<file path="src/rtl/transmissor.sv">
// Serial transmitter: sends a 16-bit word as two UART byte frames (start, 8 data LSB first,
// STOP_BITS stop bits), with busy asserted throughout and a one-cycle concluded pulse at the end.
module transmissor #(
    parameter int STOP_BITS = 1
) (
    input  logic        clk_9k6hz,
    input  logic        rst_n,
    input  logic        en,
    input  logic [15:0] data,
    output logic        tx,
    output logic        busy,
    output logic        concluded
);

    typedef enum logic [1:0] {IDLE, START, DATA, STOP} state_t;

    localparam logic STOP_LAST = (STOP_BITS == 2);

    state_t      r_state, w_state_nx;
    logic [15:0] r_shift, w_shift_nx;
    logic        r_byte,  w_byte_nx;
    logic [2:0]  r_bit,   w_bit_nx;
    logic        r_stop,  w_stop_nx;
    logic        r_tx,    w_tx_nx;
    logic        r_busy,  w_busy_nx;
    logic        r_conc,  w_conc_nx;

    always_ff @(posedge clk_9k6hz or negedge rst_n) begin
        if (!rst_n) begin
            r_state <= IDLE;
            r_shift <= '0;
            r_byte  <= 1'b0;
            r_bit   <= '0;
            r_stop  <= 1'b0;
            r_tx    <= 1'b1;
            r_busy  <= 1'b0;
            r_conc  <= 1'b0;
        end else begin
            r_state <= w_state_nx;
            r_shift <= w_shift_nx;
            r_byte  <= w_byte_nx;
            r_bit   <= w_bit_nx;
            r_stop  <= w_stop_nx;
            r_tx    <= w_tx_nx;
            r_busy  <= w_busy_nx;
            r_conc  <= w_conc_nx;
        end
    end

    // Outputs are computed for the state being entered, so tx/busy/concluded are plain flops.
    always_comb begin
        w_state_nx = r_state;
        w_shift_nx = r_shift;
        w_byte_nx  = r_byte;
        w_bit_nx   = r_bit;
        w_stop_nx  = r_stop;
        w_tx_nx    = 1'b1;
        w_busy_nx  = r_busy;
        w_conc_nx  = 1'b0;
        case (r_state)
            IDLE: begin
                w_busy_nx = 1'b0;
                if (en) begin
                    w_state_nx = START;
                    w_shift_nx = data;
                    w_byte_nx  = 1'b0;
                    w_busy_nx  = 1'b1;
                    w_tx_nx    = 1'b0;
                end
            end
            START: begin
                w_state_nx = DATA;
                w_tx_nx    = r_shift[0];
                w_shift_nx = {1'b0, r_shift[15:1]};
                w_bit_nx   = 3'd0;
            end
            DATA: begin
                if (r_bit == 3'd7) begin
                    w_state_nx = STOP;
                    w_stop_nx  = 1'b0;
                end else begin
                    w_tx_nx    = r_shift[0];
                    w_shift_nx = {1'b0, r_shift[15:1]};
                    w_bit_nx   = r_bit + 3'd1;
                end
            end
            STOP: begin
                if (r_stop == STOP_LAST) begin
                    if (!r_byte) begin
                        // byte 1 follows immediately, no idle bit between frames
                        w_state_nx = START;
                        w_byte_nx  = 1'b1;
                        w_tx_nx    = 1'b0;
                    end else begin
                        w_state_nx = IDLE;
                        w_byte_nx  = 1'b0;
                        w_busy_nx  = 1'b0;
                        w_conc_nx  = 1'b1;
                    end
                end else begin
                    w_stop_nx = 1'b1;
                end
            end
            default: w_state_nx = IDLE;
        endcase
    end

    assign tx        = r_tx;
    assign busy      = r_busy;
    assign concluded = r_conc;

endmodule

</file>
<file path="config.mk">
export PLATFORM = asap7
export DESIGN_NAME = transmissor
export DESIGN_NICKNAME = d
export VERILOG_FILES = /design/src/rtl/transmissor.sv
export SDC_FILE = /design/constraint.sdc
export NUM_CORES = 1
export LEC_CHECK = 0
export ABC_AREA = 0
export BUFFER_PORTS_ARGS = -buffer_cell BUFx2_ASAP7_75t_R
export CORE_ASPECT_RATIO = 0.7
export CORE_MARGIN = 1
export CORE_UTILIZATION = 57
export CORNER = WC
export CTS_CLUSTER_SIZE = 28
export DETAILED_ROUTE_END_ITERATION = 16
export PLACE_DENSITY = 0.86
export SLEW_MARGIN = 20
export SYNTH_ARGS = -nofsm -noshare
export SYNTH_HDL_FRONTEND = slang
export SYNTH_SLANG_ARGS = --single-unit
</file>
<file path="constraint.sdc">
# times in ps, capacitances in fF
create_clock -name clk_9k6hz -period 410 [get_ports clk_9k6hz]
set_clock_uncertainty 5 [all_clocks]
set_input_delay 0 -clock clk_9k6hz [delete_from_list [all_inputs] [get_ports clk_9k6hz]]
set_output_delay 0 -clock clk_9k6hz [all_outputs]
set_load 2 [all_outputs]
</file>
==> results of run 1 <==
[cells in the final DEF (no fill, tap or decap), drive strengths merged]
cell type	netlist	layout
AND2	13	13
AND3	3	3
AND4	1	1
AO21	17	17
AO22	1	1
AOI21	2	2
BUF	8	72
DFFASRHQN	25	25
INV	23	23
MAJ	1	1
NAND2	3	3
NOR2	4	4
OA21	17	17
OA211	2	2
OAI21	5	5
OAI22	1	1
OR2	1	1
OR3	18	18
OR5	1	1
TIEHI	1	25
XNOR2	2	2
[through the flow]
step	power, mW	instance area, um2	utilization	worst slack, ps
after CTS	0.401	26.7	0.769	33.2
final	0.402	27.0	0.780	29.9
after floorplan	0.356	21.6	-	39.7
after global placement	0.366	24.0	0.694	46.9
after detailed placement	0.372	24.0	0.694	40.6
after global routing	0.419	27.0	0.780	16.6
[metal layers]
layer,up-vias,track usage,share of wire
M1,641,-,-
M6,0,0,0
M4,13,0.0262,0.093
M5,0,0.0109,0.019
M7,-,0,0
M3,88,0.171,0.52
M2,868,0.170,0.36
[power groups by stage]
stage               Combinational, mW  Sequential (mW)  Clock [mW]
finish                          0.262            0.117      0.0239
global route                    0.275            0.118      0.0252
CTS                             0.260            0.117      0.0239
detailed placement              0.253            0.119           0
global placement                0.248            0.117           0
floorplan                       0.236            0.120           0
[registers in the layout, indices dropped and copies added, names as in the netlist]
name and count:
r_shift 16, concluded 1, r_state 2, tx 1, busy 1, r_byte 1
r_bit 3
[layout make-up]
type	instances	share of cell area
repair buffers	68	0.184
multi-input cells	92	0.336
tie cells	25	0.0405
flip-flops and latches	25	0.351
well taps	36	0.0389
clock buffers	4	0.0108
inverters	23	0.0394
[what timing repair did]
item / in CTS / in global routing
endpoints found under the setup margin: 0 / 0
hold buffers: 32 / 5
endpoints found under the hold margin: 44 / 5
[worst max-delay path: stages, from the launching register on]
cell and delay, ps:
DFFASRHQNx1 113, BUFx2 65, AND3x4 65, BUFx2 46, OR3x1 29, OA21x2 31
[worst min-delay path by stage]
stage | start | end | slack (ps) | cells past startpoint
6_report | data[2] | r_shift[2]$_DFFE_PN0P_ | 1 | 4
5_1_grt | data[2] | r_shift[2]$_DFFE_PN0P_ | 0.1 | 4
4_1_cts | data[3] | r_shift[3]$_DFFE_PN0P_ | 0.08 | 4
3_5_place_dp | rst_n | r_shift[5]$_DFFE_PN0P_ | 32 | 1
3_3_place_gp | rst_n | r_shift[5]$_DFFE_PN0P_ | 32 | 1
2_1_floorplan | rst_n | tx$_DFF_PN1_ | -48 | 0
[cells by family after synthesis]
logic type	after synthesis	synth area share
compound gates	45	0.221
xor+xnor	2	0.0156
fa+ha+maj	1	0.00638
buf+inv	31	0.0964
flops	25	0.461
other cells	1	0.00213
simple gates	44	0.198
==> results.md, run 1 <==
- Status: finished clean
- Slew HR: 0.490
- Critical path class: reg -> reg
- Register area: 9.48 um2
- Fin nets: 257
- Startpoint Class: flop
- Avg Vias per Cell: 5.90
- Area occupied by multi-input gates: 9.07 um2
- P_int: between 0.2 and 0.3 mW
- Ys Warns: 1
- Vias in the first global route: about 1600
- P_leak: ~250 nW
- Gr ovfl total: 0
- GPL Wtd Cong: 0.510
- Synth area leaders: DFFASRHQNx1 (46%), OA21x2 (8.4%), OR3x1 (7.7%)
- Post-route non-filler standard cell count: 273
- Sequential power share: 0.290
- RSZ-0062 raised after global routing: false
- Critical Path End: r_shift[3]$_DFFE_PN0P_
- R2R Setup Slk: between 20 and 30 ps
- Clock Path Buffers: 2
- Worst Path Required: between 400 and 500 ps
- Width of the die: 9.18 um
- Routed len/inst: 1.38 um
- DR DRC count: 0
- Die span in y: 7.03 um
- DRT Pass-1 Iters: 3
- Dpl hpwl: 266 um
- Post-cts sizing count: 0
- Max Freq: 2630 MHz
- Peak supply drop: around 4800 uV
- I/O pin count: 22
- Num CTS Buffers: 3
- R2R Path Start: r_state[0]$_DFFE_PN0P_
- First-pass GRT wire length: 669 um
- IO buf count: 21
- Clk sink count: 25
- Worst R2R End: r_shift[3]$_DFFE_PN0P_
- Clock Tree Root: BUFx2
- Synth Register Bits: 25
- Seq/Total Area, Yosys: 0.461
- # H-tree levels: 1
- Number of max-cap violations: 0
- Core footprint: 34.6 um2
- Pwr Density: about 15000 nW/um2
- Sw frac: 0.377
- DRT M2 WL: ~140 um
- Top_reg_cell synth: DFFASRHQNx1
- Drt total wl: 377 um
- Final setup fails: 0
- Most common cell in the netlist: DFFASRHQNx1
- Clock Latency Late Sink: around 73 ps
- CTS tree: done
- Cell area after synthesis: 20.6 um2
- M3 wire len: between 150 and 200 um
- Fill count: 162
- Min Tclk post-route: 380 ps
- GRT Overall Usage: 0.0779
- Hold Violations, Final: 0
- Post-synth top area cell: DFFASRHQNx1
- Crit. Startpoint: r_state[0]$_DFFE_PN0P_
- Largest net degree at the start of global routing: 26
- Post-synth ARST share: 1.00
- Net Sw Power: 0.152 mW
- Cells after Synth: roughly 150
- Clock power share: 0.059
- CP arrival: 424 ps
- Worst hold slack: 1.37 ps
- Post-synth top area share: 0.461
- Worst Path Max Fanout: 11
- Share of cells above drive strength 1: 0.473
- Dpl cells: 232
- Hold Crit Class: in -> reg
- First DRT Iteration DRCs: 45
- Worst Setup End Kind: flop
- Logic gate share of total power: 0.651
- Row Count: 18
- Slew Limit Fails: 0
- Yosys cell types: 27
- Die Area: 64.5 um2
- Initial Util: 0.594
- Final period utilization: 0.927
- Post-route ant nets: 0
- P&R area growth vs syn: 31.3%
- Worst Tran Pin Value: 163 ps
- Clock edge transition at the registers on the reported setup and hold paths: 63 ps
- Setup bufs post-CTS: 0
- Vias: about 1600
- Reg2reg path depth: 5
- M4 routed WL: 35 um
- Syn Area/Cell: 0.138 um2
- Setup TNS: 0 ps
- Most common library cells after synthesis: DFFASRHQNx1 (25), INVx1 (21), OR3x1 (18), AO21x1 (17), OA21x2 (17)
- Ant. Diodes: 0
Power figures use the tool's default switching activity.
==> run 2: changes to the inputs <==
- BUFFER_PORTS_ARGS: -buffer_cell BUFx2_ASAP7_75t_R -> default
- CORE_UTILIZATION: 57 -> 60
- DONT_BUFFER_PORTS: default -> 1
- PLACE_DENSITY: 0.86 -> 0.83
==> run 2 against run 1 <==
  * Critical path depth did not move
  * Worst setup slack got worse by 14 ps
  * Cell area is 0.22% lower
  * Global-route usage is 0.82 points higher
  * Cell count down 0.73%
  * Largest power group unchanged
  * Non-clock buffer count stayed put
==> results.md, run 2 (same netlist as run 1, synthesis figures left out) <==
- Clock Latency Late Sink: 73 ps
- Setup TNS: 0 ps
- Share of cells above drive strength 1: 0.473
- P&R area growth vs syn: 31.0%
- Worst Slack Setup Final: 15.7 ps
- Worst path buffer plus inverter count: 1
- Status: finished clean
- GPL Wtd Cong: between 0.5 and 0.6
- Commonest non-fill, non-tap cell in the layout: BUFx2
- First DRT Iteration DRCs: 39
- Area post-placement: 22.4 um2
- I/O pin count: 22
- Drt total wl: around 400 um
- Fin nets: approximately 260
- Worst Path Max Fanout: 16
- Vias in the first global route: 1599
- Max incr delay on CP: 109 ps
- Core footprint: 32.0 um2
- Min Tclk post-route: between 300 and 400 ps
- Final setup fails: 0
- # H-tree levels: 1
- DR DRC count: 0
- Max reg flops: 16
- Row Count: 17
- Power, Total: 0.434 mW
- Routed len/inst: 1.50 um
- CP Cell Sequence: OR3x1 -> AND3x4 -> NOR2x2 -> AO21x1 -> BUFx2
- Die Area: 62.1 um2
- Num CTS Buffers: 3
- Critical path class: reg -> reg
- Largest net degree at the start of global routing: 26
- Post-cts sizing count: 0
- Worst Path Required: 460 ps
- Clock Path Buffers: 2
- Pwr Density: ~16000 nW/um2
- Final period utilization: 0.962
- P_leak: 248 nW
- Max Freq: 2540 MHz
- Width of the die: 9.00 um
- Worst Setup End Kind: flop
- Clock edge transition at the registers on the reported setup and hold paths: 61 ps
- Most frequent cells in the layout: BUFx2 (71), DFFASRHQNx1 (25), TIEHIx1 (25)
- Vias: 1672
- CP arrival: around 440 ps
- Hold Violations, Final: 0
- Hold Crit Class: in -> async
- RSZ-0062 raised after global routing: false
- Post-route cell area: 27.0 um2
- Peak supply drop: around 4500 uV
- Initial Util: 0.643
- Clock Tree Root: BUFx2
- Die span in y: 6.90 um
- Ant. Diodes: 0
- Clk sink count: 25
- Slew HR: 0.488
- CTS tree: done
- Slowest CP cell: DFFASRHQNx1
- Gr ovfl total: 0
- Startpoint Class: flop
- Place WS: 41.3 ps
- Biggest register: r_shift
- Top flop regs: r_shift (16), r_bit (3), r_state (2)
- Delay-heaviest family, CP: simple AND/OR/NAND/NOR gates
- IO buf count: 0
- First-pass GRT wire length: 690 um
- Slew Limit Fails: 0
- Worst Tran Pin Value: 164 ps
- Avg Vias per Cell: 6.17
- DRT Pass-1 Iters: 2
- Post-route ant nets: 0
- Dpl hpwl: 253 um
- Number of max-cap violations: 0
- GRT Overall Usage: 0.0861
[run 2: cell counts in the layout (fill, tap and decap cells not counted)]
Identical to the previous run, type by type.
[run 2: per-layer routing]
layer  routed length [um]  global-route usage  vias up  part of all wire
M1                      -                   -      641                 -
M2                    135               0.189      895              0.33
M3                    206               0.174      120              0.51
M4                     51              0.0306       16              0.13
M5                     14              0.0284        0             0.034
M6                      0                   0        0                 0
M7                      0                   0        -                 0
[run 2: path summary, 6_finish.rpt]
kind	startpoint	to	slack, ps	cells past startpoint
max	r_bit[0]$_DFFE_PN0P_	r_shift[15]$_DFFE_PN0P_	16	5
min	rst_n	r_bit[1]$_DFFE_PN0P_	8	4
max reg2reg	r_bit[0]$_DFFE_PN0P_	r_shift[15]$_DFFE_PN0P_	16	5
min reg2reg	r_shift[0]$_DFFE_PN0P_	tx$_DFF_PN1_	112	2
max in group asynchronous	rst_n	tx$_DFF_PN1_	304	4
min in group clk_9k6hz	en	r_shift[12]$_DFFE_PN0P_	11	4
[run 2: what timing repair did]
item / in CTS / in global routing
setup endpoints to repair: 0 / 1
endpoints found under the hold margin: 45 / 1
hold buffers: 57 / 1
setup buffers: 0 / 1
[run 2: cell type report]
cell class	instances	area (um2)
Clock buffer	4	0.292
Sequential cell	25	9.48
Timing Repair Buffer	68	4.97
Multi-Input combinational cell	92	9.07
Tie cell	25	1.09
Fill cell	141	5.02
Inverter	23	1.06
Tap cell	34	0.991
[run 2: power breakdown]
group | internal [mW] | switching [mW]
sequential | 0.103 | 0.0133
clock | 0.00776 | 0.0159
combinational | 0.162 | 0.131
total | 0.273 | 0.160
[run 2: through the flow]
stage	std cells	utilization	hold WS, ps
after floorplan	173	-	-47.8
after global placement	208	0.699	-42.9
after CTS	269	0.838	1.09
final	271	0.843	8.08
after detailed placement	208	0.699	-44.0
after global routing	271	0.843	8.77
[run 2: worst register-to-register path, stage by stage (launching register included)]
cell and delay [ps]:
DFFASRHQNx1 109, OR3x1 65, AND3x4 68, NOR2x2 55, AO21x1 46, BUFx2 27
==> run 3: changes to the inputs <==
- PLACE_DENSITY: 0.83 -> 0.78
==> run 3 against run 2 <==
  * Maximum frequency decreased by 2.5%
  * Combinational power increased by 6.8%
  * Register-to-register slack got worse by 10 ps
  * Sequential power about the same
  * First-iteration DRC count decreased by 74%
  * Global-route usage decreased by 0.23 points
==> results.md, run 3 (same netlist as run 1, synthesis figures left out) <==
- Crit. path cell count: 7
- Ant. Diodes: 0
- Peak supply drop: between 5000 and 6000 uV
- Critical path class: reg -> reg
- Reg2reg path depth: 7
- Status: finished clean
- GPL Wtd Cong: 0.509
- Hold Violations, Final: 0
- DR DRC count: 0
- Max reg flops: 16
- Delay-heaviest family, CP: flip-flops
- Row Count: 17
- Startpoint Class: flop
- CP Cell Sequence: XNOR2x2 -> INVx4 -> AND2x2 -> AO21x1 -> BUFx2 -> OA21x2 -> BUFx2
- Worst Path Max Fanout: 16
- First-pass GRT wire length: 678 um
- Final period utilization: 0.987
- Clk sink count: 25
- Number of max-cap violations: 0
- Num CTS Buffers: 3
- Post-route ant nets: 0
- M4 routed WL: about 46 um
- Top flop regs: r_shift (16), r_bit (3), r_state (2)
- Commonest non-fill, non-tap cell in the layout: BUFx2
- Fill count: between 100 and 150
- Clock Path Buffers: 2
- Slowest CP cell: DFFASRHQNx1
- Max incr delay on CP: 127 ps
- Share of cells above drive strength 1: 0.475
- Drt total wl: 403 um
- Avg Vias per Cell: 6.05
- IO buf count: 0
- Worst Path Required: around 460 ps
- Gr ovfl total: 0
- Routed len/inst: ~1.5 um
- Clock Tree Root: BUFx2
- Hold Crit Class: in -> reg
- Dpl cells: 209
- CTS tree: done
- Fin nets: 256
- Vias in the first global route: 1588
- M3 wire len: a little over 200 um
- GRT Overall Usage: 0.0838
- Initial Util: 0.643
- Post-route non-filler standard cell count: 270
- Min Tclk post-route: 405 ps
- CP arrival: around 450 ps
- Die Area: 62.1 um2
- Worst path buffer plus inverter count: 3
- First DRT Iteration DRCs: 10
- DRT M2 WL: approximately 140 um
- Biggest register: r_shift
- Largest net degree at the start of global routing: 26
- I/O pin count: 22
- Most used cell, CP: BUFx2
- Worst Setup End Kind: flop
- Setup TNS: 0 ps
- Pwr Density: 16900 nW/um2
- Slew HR: 0.487
- Max Freq: about 2500 MHz
- Hold depth: 4
- P_leak: 248 nW
- Most frequent cells in the layout: BUFx2 (70), DFFASRHQNx1 (25), TIEHIx1 (25)
- Dpl hpwl: ~250 um
- DRT Pass-1 Iters: 4
- Width of the die: 9.00 um
- Vias: 1633
- Die span in y: 6.90 um
- P&R area growth vs syn: 31.0%
- Clock edge transition at the registers on the reported setup and hold paths: 62 ps
- Clock Latency Late Sink: 73 ps
- # H-tree levels: 1
- RSZ-0062 raised after global routing: false
- Final setup fails: 0
- Core footprint: approximately 32 um2
- Slew Limit Fails: 0
- Worst Tran Pin Value: 164 ps
-- run 3: per-layer routing --
metal  vias up  part of all wire  track usage
M5           0             0.035       0.0222
M2         872              0.34        0.185
M4          15              0.11       0.0320
M1         639                 -            -
M7           -                 0            0
M6           0                 0            0
M3         107              0.50        0.170
-- run 3: cell type report --
class | count | area (um2) | area share
tap | 34 | 0.991 | 0.0368
inverter | 23 | 1.08 | 0.0400
multi-input combinational | 92 | 9.13 | 0.339
sequential | 25 | 9.48 | 0.352
clock buffer | 4 | 0.292 | 0.0108
tie | 25 | 1.09 | 0.0406
timing repair buffer | 67 | 4.90 | 0.182
-- run 3: timing repair --
action	in CTS	in global routing
endpoints found under the setup margin	0	6
setup buffers	0	1
endpoints found under the hold margin	45	3
resized for setup	0	3
hold buffers	53	3
-- run 3: final timing paths --
check	startpoint	end	slack, ps
setup / recovery	r_state[1]$_DFFE_PN0P_	r_shift[6]$_DFFE_PN0P_	5
hold / removal	data[0]	r_shift[0]$_DFFE_PN0P_	2
setup reg to reg	r_state[1]$_DFFE_PN0P_	r_shift[6]$_DFFE_PN0P_	5
hold reg to reg	r_shift[0]$_DFFE_PN0P_	tx$_DFF_PN1_	104
max in group asynchronous	rst_n	tx$_DFF_PN1_	304
min in group asynchronous	rst_n	r_shift[4]$_DFFE_PN0P_	9
-- run 3: worst reg2reg max path, stage by stage (launching register included) --
cell	delay (ps)
DFFASRHQNx1	127
XNOR2x2	76
INVx4	32
AND2x2	42
AO21x1	23
BUFx2	27
OA21x2	30
BUFx2	27
-- run 3: metrics by stage --
step	worst slack [ps]	cell area [um2]	hold WS (ps)	total power, mW	utilization
after floorplan	39.7	21.6	-47.8	0.356	-
after global placement	43.9	22.4	-43.4	0.359	0.701
after detailed placement	38.0	22.4	-43.2	0.364	0.701
after CTS	7.52	26.6	0.107	0.444	0.831
after global routing	0.280	27.0	0.300	0.470	0.843
final	5.36	27.0	1.53	0.455	0.843
-- run 3: power breakdown --
| group | switching [mW] | internal (mW) | total [mW] | leakage [nW] |
|---|---|---|---|---|
| Combinational | 0.138 | 0.177 | 0.314 | 183 |
| Sequential | 0.0135 | 0.103 | 0.117 | 61.9 |
| Clock | 0.0160 | 0.00776 | 0.0237 | 3.77 |
| Total | 0.167 | 0.287 | 0.455 | 248 |
